File: src/rtl/usb_rx_pkg.sv
// Shared types and constants for the USB receive deserializer.
// FSM states, line states, error codes and the SYNC pattern.
package usb_rx_pkg;

  typedef enum logic [1:0] {
    IDLE     = 2'd0,
    DATA     = 2'd1,
    EOP_WAIT = 2'd2
  } state_t;

  // {dp, dm}
  localparam logic [1:0] LS_J   = 2'b10;
  localparam logic [1:0] LS_K   = 2'b01;
  localparam logic [1:0] LS_SE0 = 2'b00;
  localparam logic [1:0] LS_SE1 = 2'b11;

  localparam logic [1:0] ERR_NONE   = 2'b00;
  localparam logic [1:0] ERR_STUFF  = 2'b01;
  localparam logic [1:0] ERR_ALIGN  = 2'b10;
  localparam logic [1:0] ERR_BABBLE = 2'b11;

  // window shifts in at the MSB: seven 0s then a 1
  localparam logic [7:0] SYNC_PAT = 8'h80;

endpackage

File: src/rtl/usb_nrzi_unstuff.sv
// Line decode, NRZI decode and stuffed-bit removal.
// Ports: bit_en/dp/dm in, in_pkt enables unstuffing; bit_vld/bit_val/se0/stuff_err out.
module usb_nrzi_unstuff
  import usb_rx_pkg::*;
#(
  parameter int STUFF_LEN = 6
) (
  input  logic clk,
  input  logic rst_n,
  input  logic bit_en,
  input  logic dp,
  input  logic dm,
  input  logic in_pkt,
  output logic bit_vld,
  output logic bit_val,
  output logic se0,
  output logic stuff_err
);

  localparam int OCW = $clog2(STUFF_LEN + 1);

  logic [1:0]     ls;
  logic           line_se0;
  logic           cur_j;
  logic           prev_j;
  logic           dec;
  logic           stuffed;
  logic [OCW-1:0] ones;

  assign ls       = {dp, dm};
  assign line_se0 = (ls == LS_SE0) || (ls == LS_SE1);
  assign cur_j    = (ls == LS_J);
  assign dec      = (cur_j == prev_j);
  // the bit after a full run of ones is the stuffed one
  assign stuffed  = in_pkt && (ones == OCW'(STUFF_LEN));

  assign se0       = bit_en && line_se0;
  assign bit_vld   = bit_en && !line_se0 && !stuffed;
  assign bit_val   = dec;
  assign stuff_err = bit_en && !line_se0 && stuffed && dec;

  always_ff @(posedge clk) begin
    if (!rst_n) begin
      prev_j <= 1'b1;
      ones   <= '0;
    end else begin
      // SE0 is followed by J, so history restarts at J
      if (bit_en) prev_j <= line_se0 ? 1'b1 : cur_j;
      if (!in_pkt) begin
        ones <= '0;
      end else if (bit_en && !line_se0) begin
        if (stuffed || !dec) ones <= '0;
        else ones <= ones + 1'b1;
      end
    end
  end

endmodule

File: src/rtl/usb_rx_deser.sv
// USB receive byte deserializer: SYNC, byte assembly, EOP, errors, output stage.
// Optional USB_RX_ERR_CNT_EN enables the saturating rx_err_cnt counter.
module usb_rx_deser
  import usb_rx_pkg::*;
#(
  parameter int STUFF_LEN    = 6,
  parameter int EOP_SE0_BITS = 2,
  parameter int MAX_BYTES    = 1028
) (
  input  logic       clk,
  input  logic       rst_n,
  input  logic       rx_bit_en,
  input  logic       rx_dp,
  input  logic       rx_dm,
  output logic       rx_lp_sop,
  output logic       rx_lp_eop,
  output logic       rx_lp_valid,
  input  logic       rx_lp_ready,
  output logic [7:0] rx_lp_data,
  output logic       rx_active,
  output logic       rx_err,
  output logic [1:0] rx_err_code,
  output logic [7:0] rx_err_cnt
);

  localparam int BCW = $clog2(MAX_BYTES + 2);
  localparam int SCW = $clog2(EOP_SE0_BITS + 1);

  logic bit_vld, bit_val, se0, stuff_err;

  state_t         state, state_n;
  logic [7:0]     win, win_n;
  logic [7:0]     sr, sr_n;
  logic [2:0]     bit_cnt, bit_cnt_n;
  logic [BCW-1:0] byte_cnt, byte_cnt_n;
  logic [SCW-1:0] se0_cnt, se0_cnt_n;
  logic           hold_vld, hold_vld_n;
  logic [7:0]     hold_data, hold_data_n;
  logic           hold_first, hold_first_n;

  logic           push, push_eop;
  logic           err_set;
  logic [1:0]     code;
  logic [1:0]     err_code;
  logic           err;

  logic           out_vld;
  logic [7:0]     out_data;
  logic           out_sop, out_eop;

  usb_nrzi_unstuff #(
    .STUFF_LEN(STUFF_LEN)
  ) u_nrzi (
    .clk      (clk),
    .rst_n    (rst_n),
    .bit_en   (rx_bit_en),
    .dp       (rx_dp),
    .dm       (rx_dm),
    .in_pkt   (state == DATA),
    .bit_vld  (bit_vld),
    .bit_val  (bit_val),
    .se0      (se0),
    .stuff_err(stuff_err)
  );

  always_ff @(posedge clk) begin
    if (!rst_n) begin
      state      <= IDLE;
      win        <= '1;
      sr         <= '0;
      bit_cnt    <= '0;
      byte_cnt   <= '0;
      se0_cnt    <= '0;
      hold_vld   <= 1'b0;
      hold_data  <= '0;
      hold_first <= 1'b0;
    end else begin
      state      <= state_n;
      win        <= win_n;
      sr         <= sr_n;
      bit_cnt    <= bit_cnt_n;
      byte_cnt   <= byte_cnt_n;
      se0_cnt    <= se0_cnt_n;
      hold_vld   <= hold_vld_n;
      hold_data  <= hold_data_n;
      hold_first <= hold_first_n;
    end
  end

  always_comb begin
    state_n      = state;
    win_n        = win;
    sr_n         = sr;
    bit_cnt_n    = bit_cnt;
    byte_cnt_n   = byte_cnt;
    se0_cnt_n    = se0_cnt;
    hold_vld_n   = hold_vld;
    hold_data_n  = hold_data;
    hold_first_n = hold_first;
    push         = 1'b0;
    push_eop     = 1'b0;
    err_set      = 1'b0;
    code         = ERR_NONE;
    unique case (state)
      IDLE: begin
        if (bit_vld) begin
          win_n = {bit_val, win[7:1]};
          if (win_n == SYNC_PAT) begin
            state_n    = DATA;
            win_n      = '1;
            bit_cnt_n  = '0;
            byte_cnt_n = '0;
            se0_cnt_n  = '0;
            hold_vld_n = 1'b0;
          end
        end
      end
      DATA: begin
        if (rx_bit_en && !se0) se0_cnt_n = '0;
        if (stuff_err) begin
          err_set = 1'b1;
          code    = ERR_STUFF;
        end else if (bit_vld) begin
          sr_n      = {bit_val, sr[7:1]};
          bit_cnt_n = bit_cnt + 3'd1;
          if (bit_cnt == 3'd7) begin
            byte_cnt_n   = byte_cnt + 1'b1;
            push         = hold_vld;
            hold_vld_n   = 1'b1;
            hold_data_n  = sr_n;
            hold_first_n = (byte_cnt == '0);
            if (byte_cnt_n > BCW'(MAX_BYTES)) begin
              err_set = 1'b1;
              code    = ERR_BABBLE;
            end
          end
        end else if (se0) begin
          if (se0_cnt == SCW'(EOP_SE0_BITS - 1)) begin
            if (bit_cnt != '0) begin
              err_set = 1'b1;
              code    = ERR_ALIGN;
            end else begin
              push       = hold_vld;
              push_eop   = 1'b1;
              hold_vld_n = 1'b0;
              state_n    = EOP_WAIT;
            end
          end else begin
            se0_cnt_n = se0_cnt + 1'b1;
          end
        end
      end
      EOP_WAIT: begin
        if (rx_bit_en && rx_dp && !rx_dm) state_n = IDLE;
      end
      default: state_n = IDLE;
    endcase
    // pushing over an unaccepted byte is an overflow
    if (push && out_vld && !rx_lp_ready) begin
      err_set = 1'b1;
      code    = ERR_BABBLE;
    end
    if (err_set) begin
      push       = 1'b0;
      hold_vld_n = 1'b0;
      se0_cnt_n  = '0;
      state_n    = EOP_WAIT;
    end
  end

  // push carries the old held byte; a same-cycle accept frees the slot
  always_ff @(posedge clk) begin
    if (!rst_n) begin
      out_vld  <= 1'b0;
      out_data <= '0;
      out_sop  <= 1'b0;
      out_eop  <= 1'b0;
      err      <= 1'b0;
      err_code <= ERR_NONE;
    end else begin
      err <= err_set;
      if (err_set) err_code <= code;
      if (push) begin
        out_vld  <= 1'b1;
        out_data <= hold_data;
        out_sop  <= hold_first;
        out_eop  <= push_eop;
      end else if (out_vld && rx_lp_ready) begin
        out_vld <= 1'b0;
      end
    end
  end

`ifdef USB_RX_ERR_CNT_EN
  logic [7:0] err_cnt;

  always_ff @(posedge clk) begin
    if (!rst_n) err_cnt <= '0;
    else if (err && err_cnt != 8'hFF) err_cnt <= err_cnt + 8'd1;
  end

  assign rx_err_cnt = err_cnt;
`else
  assign rx_err_cnt = 8'h00;
`endif

  assign rx_lp_valid = out_vld;
  assign rx_lp_data  = out_data;
  assign rx_lp_sop   = out_sop;
  assign rx_lp_eop   = out_eop;
  assign rx_active   = (state != IDLE);
  assign rx_err      = err;
  assign rx_err_code = err_code;

endmodule

File: config.mk
export PLATFORM = asap7
export DESIGN_NAME = usb_rx_deser
export DESIGN_NICKNAME = d
export VERILOG_FILES = /design/src/rtl/usb_rx_pkg.sv /design/src/rtl/usb_nrzi_unstuff.sv /design/src/rtl/usb_rx_deser.sv
export SDC_FILE = /design/constraint.sdc
export NUM_CORES = 1
export LEC_CHECK = 0
export BUFFER_PORTS_ARGS = -buffer_cell BUFx2_ASAP7_75t_R
export CAP_MARGIN = 20
export CORE_MARGIN = 1
export CORE_UTILIZATION = 60
export CORNER = TC
export CTS_CLUSTER_SIZE = 25
export DETAILED_ROUTE_END_ITERATION = 10
export PLACE_DENSITY = 0.92
export SETUP_SLACK_MARGIN = 30.0
export SLEW_MARGIN = 20
export SYNTH_ARGS = -nofsm -noshare
export SYNTH_HDL_FRONTEND = slang
export SYNTH_SLANG_ARGS = --single-unit
File: constraint.sdc
# times in ps, capacitances in fF
create_clock -name clk -period 400 [get_ports clk]
set_clock_uncertainty 20 [all_clocks]
set_input_delay 20 -clock clk [delete_from_list [all_inputs] [get_ports clk]]
set_output_delay 20 -clock clk [all_outputs]
set_load 3 [all_outputs]
-- Word level (Yosys, flattened, before mapping)
Index checks and enable logic that the tools add are counted.
- add/subtract/negate cells: 4
- $lt $le $gt $ge: 1
- equality and inequality tests: 31
- multiplexer cells: 75
- bitwise gates (word level): 2
- reduce and logical (&&, ||, !) cells: 38
- operators with widths (kind ; count):
    two-way mux 11 bit ; 5
    two-way mux 2 bit ; 25
    inequality test 3 bit (second input constant) ; 12
    two-way mux 1 bit ; 34
    AND reduction 8 bit ; 3
    case mux 11 bit (2 select lines) ; 1
    inequality test 2 bit (second input constant) ; 10
    two-way mux 3 bit ; 5
    logical AND 1 bit ; 12
    adder 11 x 1 -> 11 bit (second input constant) ; 1
    greater-than comparator 11 bit (second input constant) ; 1
    zero test 11 bit ; 1
    equality test 8 bit (second input constant) ; 1
    two-way mux 8 bit ; 1
    adder 3 x 1 -> 3 bit (second input constant) ; 2
    equality test 2 bit (second input constant) ; 3
    equality test 3 bit (second input constant) ; 2
    zero test 1 bit ; 6
    case mux 2 bit (3 select lines) ; 1
    case mux 3 bit (2 select lines) ; 1
    AND reduction 3 bit ; 2
    AND reduction 6 bit ; 1
    nonzero test 2 bit ; 3
    AND reduction 5 bit ; 1
    other kinds (12) ; 17
- flip-flop bits (word level): 62
- bits of input ports: 6
- output and inout bits: 23

-- Longest topological paths before layout
- depth after elaboration: 13
- mapped depth: 8
- gate-level depth less buffers: 6

-- Hierarchy
From an unflattened synthesis, not the netlist that was laid out.
- cell total of the unflattened synthesis: 379
- area total of the unflattened synthesis: 46.729 um^2
- by module, submodules not included (module ; times used ; cells an instance ; area each (um^2) ; seq. area each (um^2)):
    usb_rx_deser ; 1 ; 341 ; 42.413 ; 16.330
    usb_nrzi_unstuff ; 1 ; 38 ; 4.316 ; 1.166

-- Worst setup path after synthesis
OpenSTA, ideal clock, no wires.
- path type: flip-flop to flip-flop
- start: register byte_cnt[0]
- end: register out_data[1], in the netlist rx_lp_data[1]
- library setup time: 6.8 ps
- data arrival time: 310.5 ps
- setup slack: 62.7 ps
- cell stages (with the launch flop): 9
- path buffers: 2
- cell sequence: DFFHQNx1 OR4x1 BUFx6f OR3x1 OR2x2 AO31x2 BUFx6f OR4x1 OA211x2
- word-level cells in the longest chain between the ends: 9
- ends and longest elaborated chain (item ; RTL line ; text):
    from (decl) ; usb_rx_deser.sv:35 ; logic [BCW-1:0] byte_cnt, byte_cnt_n;
    from (signal assigned) ; usb_rx_deser.sv:82 ; byte_cnt <= byte_cnt_n;
    adder 11 x 1 -> 11 bit ; usb_rx_deser.sv:127 ; byte_cnt_n = byte_cnt + 1'b1;
    greater-than comparator 11 bit ; usb_rx_deser.sv:132 ; if (byte_cnt_n > BCW'(MAX_BYTES)) begin
    two-way mux 1 bit ; usb_rx_deser.sv:132 ;
    two-way mux 1 bit ; usb_rx_deser.sv:126 ; if (bit_cnt == 3'd7) begin
    two-way mux 1 bit ; usb_rx_deser.sv:123 ; end else if (bit_vld) begin
    two-way mux 1 bit ; usb_rx_deser.sv:120 ; if (stuff_err) begin
    two-way mux 1 bit ; usb_rx_deser.sv:104 ; unique case (state)
    two-way mux 1 bit ; usb_rx_deser.sv:159 ; if (push && out_vld && !rx_lp_ready) begin
    two-way mux 1 bit ; usb_rx_deser.sv:163 ; if (err_set) begin
    to (signal assigned) ; usb_rx_deser.sv:185 ; out_data <= hold_data;
    to (decl) ; usb_rx_deser.sv:48 ; logic [7:0] out_data;
No other way between the ends.
A chain may end at the register's enable or synchronous reset.

-- Worst setup path after layout
- start: register bit_cnt[0]
- end: register out_data[2], in the netlist rx_lp_data[2]
- word-level cells in the longest chain between the ends: 11
- elaborated cells on any way between the ends: 20
- those cells by class: 1 x eq/ne; 16 x mux; 3 x reduce/logical
- ends and longest elaborated chain (item ; RTL line ; text):
    from (decl) ; usb_rx_deser.sv:34 ; logic [2:0] bit_cnt, bit_cnt_n;
    from (signal assigned) ; usb_rx_deser.sv:81 ; bit_cnt <= bit_cnt_n;
    nonzero test 3 bit ; usb_rx_deser.sv:139 ; if (bit_cnt != '0) begin
    two-way mux 1 bit ; usb_rx_deser.sv:139 ;
    two-way mux 1 bit ; usb_rx_deser.sv:138 ; if (se0_cnt == SCW'(EOP_SE0_BITS - 1)) begin
    two-way mux 1 bit ; usb_rx_deser.sv:137 ; end else if (se0) begin
    two-way mux 1 bit ; usb_rx_deser.sv:123 ;
    two-way mux 1 bit ; usb_rx_deser.sv:120 ;
    two-way mux 1 bit ; usb_rx_deser.sv:104 ;
    logical AND 1 bit (2 in series) ; usb_rx_deser.sv:159 ;
    two-way mux 1 bit ; usb_rx_deser.sv:159 ;
    two-way mux 1 bit (*) ; usb_rx_deser.sv:163 ;
Every way passes the cells marked *; elsewhere a longest branch is shown, timed or not.

==> flow_metrics.tcl <==
set metrics [dict create \
    outcome "complete, no violations" \
    fp.coreArea_um2 75.1 \
    setup.worst_path.start_class "register" \
    insertedDiodeCount 0 \
    post_route_cells_drive_above_1_share_pct 32.3 \
    period_share_pct 89.8 \
    postLayoutCellArea_um2 51.1 \
    cp_max_fo 14 \
    dp.final_hpwl_um 592 \
    setup_violations 0 \
    hp-class "in2reg" \
    power.total_uw 366 \
    detail_route.drc_violations 0 \
    period_needed_ps 359 \
    place.port_buffers 20 \
    clk-insertion-delay-late_ps 63 \
    numClockSinks 60 \
    crit_path_end_kind "register" \
    data_required_time_of_the_critical_path_ps 439 \
    max_slew_margin_pct 69.5 \
    synth_area_per_cell_um2 0.128 \
    grt_setup_unrepaired "no" \
    clock.fmax_ghz 2.78 \
    cts-root-to-sink-buffers 2 \
    htree_num_levels 3 \
    drt_first_iter_violations 126 \
    m4_wire_length_um 67 \
    synth.ff_latch_count 60 \
    fin_nets 394 \
    place_area_um2 48.0 \
    tritoncts "built" \
    chipHeight_um 10.7 \
    vias_per_cell 7.22 \
    slew_at_the_pin_closest_to_its_max_slew_limit_ps 97.6 \
    worstSetupPathType "reg2reg" \
    worstPathArrival_ps 399 \
    areaGrowthSynthToFinish_pct 11.7 \
    routedLengthm2_um 289 \
    first_global_vias 3034 \
    detailroute.wirelength.m3_um 438 \
    peakVddDrop_v 0.00187 \
    io_pins 29 \
    die_w_um 10.7 \
    number_of_buffers_added_by_the_clock_tree_synthesis_step 9 \
    maxCapViolations 0 \
    via_count 3298 \
    drtAntennaViolNets 0 \
    yosysWarnings 1 \
    routed_wl_um 821 \
    fillers 312 \
    globalplace.congestion 0.539 \
    hold_violations 0 \
    p_leak_uw 0.0485 \
    synth_cells 357 \
    floorplan.die_area_um2 115 \
    drt-pass1-iter-count 4 \
    grt_pass1_wl_mm 1.33 \
    finalSetupTns_ps 0 \
    ys_async_sr_fraction_pct 0 \
    floorplan.rows 32 \
    ys_dominant_reg_cell "DFFHQNx1" \
    timing.final.max_slew_violations 0 \
    grt_usage_pct 9.04 \
    netlist-cell-type-count 38 \
    path_clk_slew_ps 35 \
    initial_core_util_pct 60.9 \
    synth-seq-area-share_pct 38.2 \
    wl_per_cell_um 1.80 \
    synth.cell_area_um2 45.8 \
    cts_root_buffer "BUFx2" \
    global_route.overflow_total 0 \
    post-route-util_pct 68.1 \
    p_per_area_nw_per_um2 7150 \
    pin_count_of_the_biggest_net_entering_global_routing 40 \
]
==> registers in the layout, summed over array words and instances, names as in the netlist, 3 cells and up <==
name	flops
byte_cnt	11
hold_data	8
rx_lp_data	8
sr	7
win	7
bit_cnt	3
u_nrzi.ones	3
==> cell type report <==
cell class | instances | area, µm² | area share [%]
multi-input combinational | 220 | 24.1 | 47.1
sequential | 60 | 17.5 | 34.2
timing repair buffer | 37 | 2.78 | 5.45
inverter | 52 | 2.29 | 4.48
clock buffer | 14 | 2.06 | 4.02
tap | 64 | 1.87 | 3.65
tie | 8 | 0.350 | 0.685
clock inverter | 2 | 0.175 | 0.342
==> where the power goes <==
group	switching, µW	internal [µW]
Sequential	0.435	177
Clock	70.5	99.7
Combinational	12.3	6.08
Total	83.1	282
==> cell usage in the layout, fill, tap and decap left out, types with 2 or more instances in the layout <==
cell      synthesis  routed
OAI21x1           8       8
OR4x1            13      13
BUFx3             4       6
BUFx24            0       2
NAND2x1          27      27
OR3x1            13      13
XNOR2x2           3       3
AND4x1            9       9
AOI211x1          6       6
AO221x1           4       4
INVx1            51      51
TIELOx1           1       8
BUFx10            0       2
AO21x1           14      14
AND5x1            5       5
AO22x1            8       8
AND3x1           17      17
NOR2x1           10      10
NAND3x1           2       2
AND2x2           16      16
AO211x2           2       2
AO32x1            3       3
OA211x2          27      27
AOI221x1          2       2
OA21x2           12      12
AOI21x1           3       3
BUFx2            18      40
DFFHQNx1         60      60
OR2x2             6       6
==> metrics by stage <==
stage	hold slack [ps]	cells	setup WS, ps
after CTS	0.266	457	35.3
final	3.08	457	40.8
after floorplan	8.25	364	62.7
after detailed placement	36.8	430	41.7
after global placement	36.2	430	50.5
after global routing	1.80	457	35.7
==> cell usage after synthesis, types with 2 or more instances <==
cell type | instances | area share (%)
OR3x1 | 13 | 2.5
BUFx6f | 2 | 0.64
BUFx2 | 18 | 2.9
INVx1 | 51 | 4.9
AOI21x1 | 3 | 0.76
OAI21x1 | 8 | 2.0
OA211x2 | 27 | 6.9
AOI211x1 | 6 | 2.3
NAND2x1 | 27 | 5.2
AND3x1 | 17 | 3.3
OA21x2 | 12 | 2.7
AND5x1 | 5 | 1.3
AO22x1 | 8 | 2.3
AND4x1 | 9 | 2.0
AOI221x1 | 2 | 0.89
AO21x1 | 14 | 2.7
OR2x2 | 6 | 1.1
NOR3x1 | 2 | 0.70
BUFx3 | 4 | 0.76
NOR2x1 | 10 | 1.9
XNOR2x2 | 3 | 1.1
AND2x2 | 16 | 3.1
OR4x1 | 13 | 2.9
AO32x1 | 3 | 0.76
NAND3x1 | 2 | 0.70
DFFHQNx1 | 60 | 38
AO221x1 | 4 | 1.3
AO211x2 | 2 | 1.0
==> path summary, 6_finish.rpt <==
| path | start | endpoint | slack, ps | cells past startpoint |
|---|---|---|---|---|
| setup / recovery | bit_cnt[0] | rx_lp_data[2] | 41 | 6 |
| hold / removal | rst_n | byte_cnt[3] | 3 | 5 |
| hold reg to reg | byte_cnt[3] | byte_cnt[3] | 40 | 1 |
| setup reg to reg | bit_cnt[0] | rx_lp_data[2] | 41 | 6 |
==> timing repair <==
| action | CTS | global route |
|---|---|---|
| endpoints found under the setup margin | 0 | 9 |
| endpoints found under the hold margin | 15 | 0 |
| hold buffers | 11 | 0 |
| resized for setup | 0 | 1 |
| setup buffers | 0 | 0 |
==> critical path, stage by stage, from the launching register on <==
cell,delay (ps)
DFFHQNx1,72
NOR3x1,25
AND3x1,60
AND3x1,46
AO31x2,46
NOR3x2,36
OA211x2,44
==> layer usage <==
| metal | global-route usage [%] | vias to the layer above | part of all wire (%) |
|---|---|---|---|
| M4 | 3.30 | 29 | 8.2 |
| M3 | 18.9 | 186 | 53 |
| M1 | - | 1306 | - |
| M2 | 19.4 | 1777 | 35 |
| M5 | 2.42 | 0 | 3.2 |
| M7 | 0 | - | 0 |
| M6 | 0 | 0 | 0 |
==> cells by family (layout without fill, tap and decap cells) <==
| logic type | count (synthesis) | after routing | share of synthesized area, % |
|---|---|---|---|
| flip-flops | 60 | 60 | 38.2 |
| XOR/XNOR | 5 | 5 | 1.78 |
| AO/OA/AOI/OAI | 91 | 91 | 24.6 |
| other | 1 | 8 | 0.0956 |
| AND/OR/NAND/NOR | 124 | 124 | 26.0 |
| buffers and inverters | 76 | 105 | 9.27 |
Power figures use the tool's default switching activity.
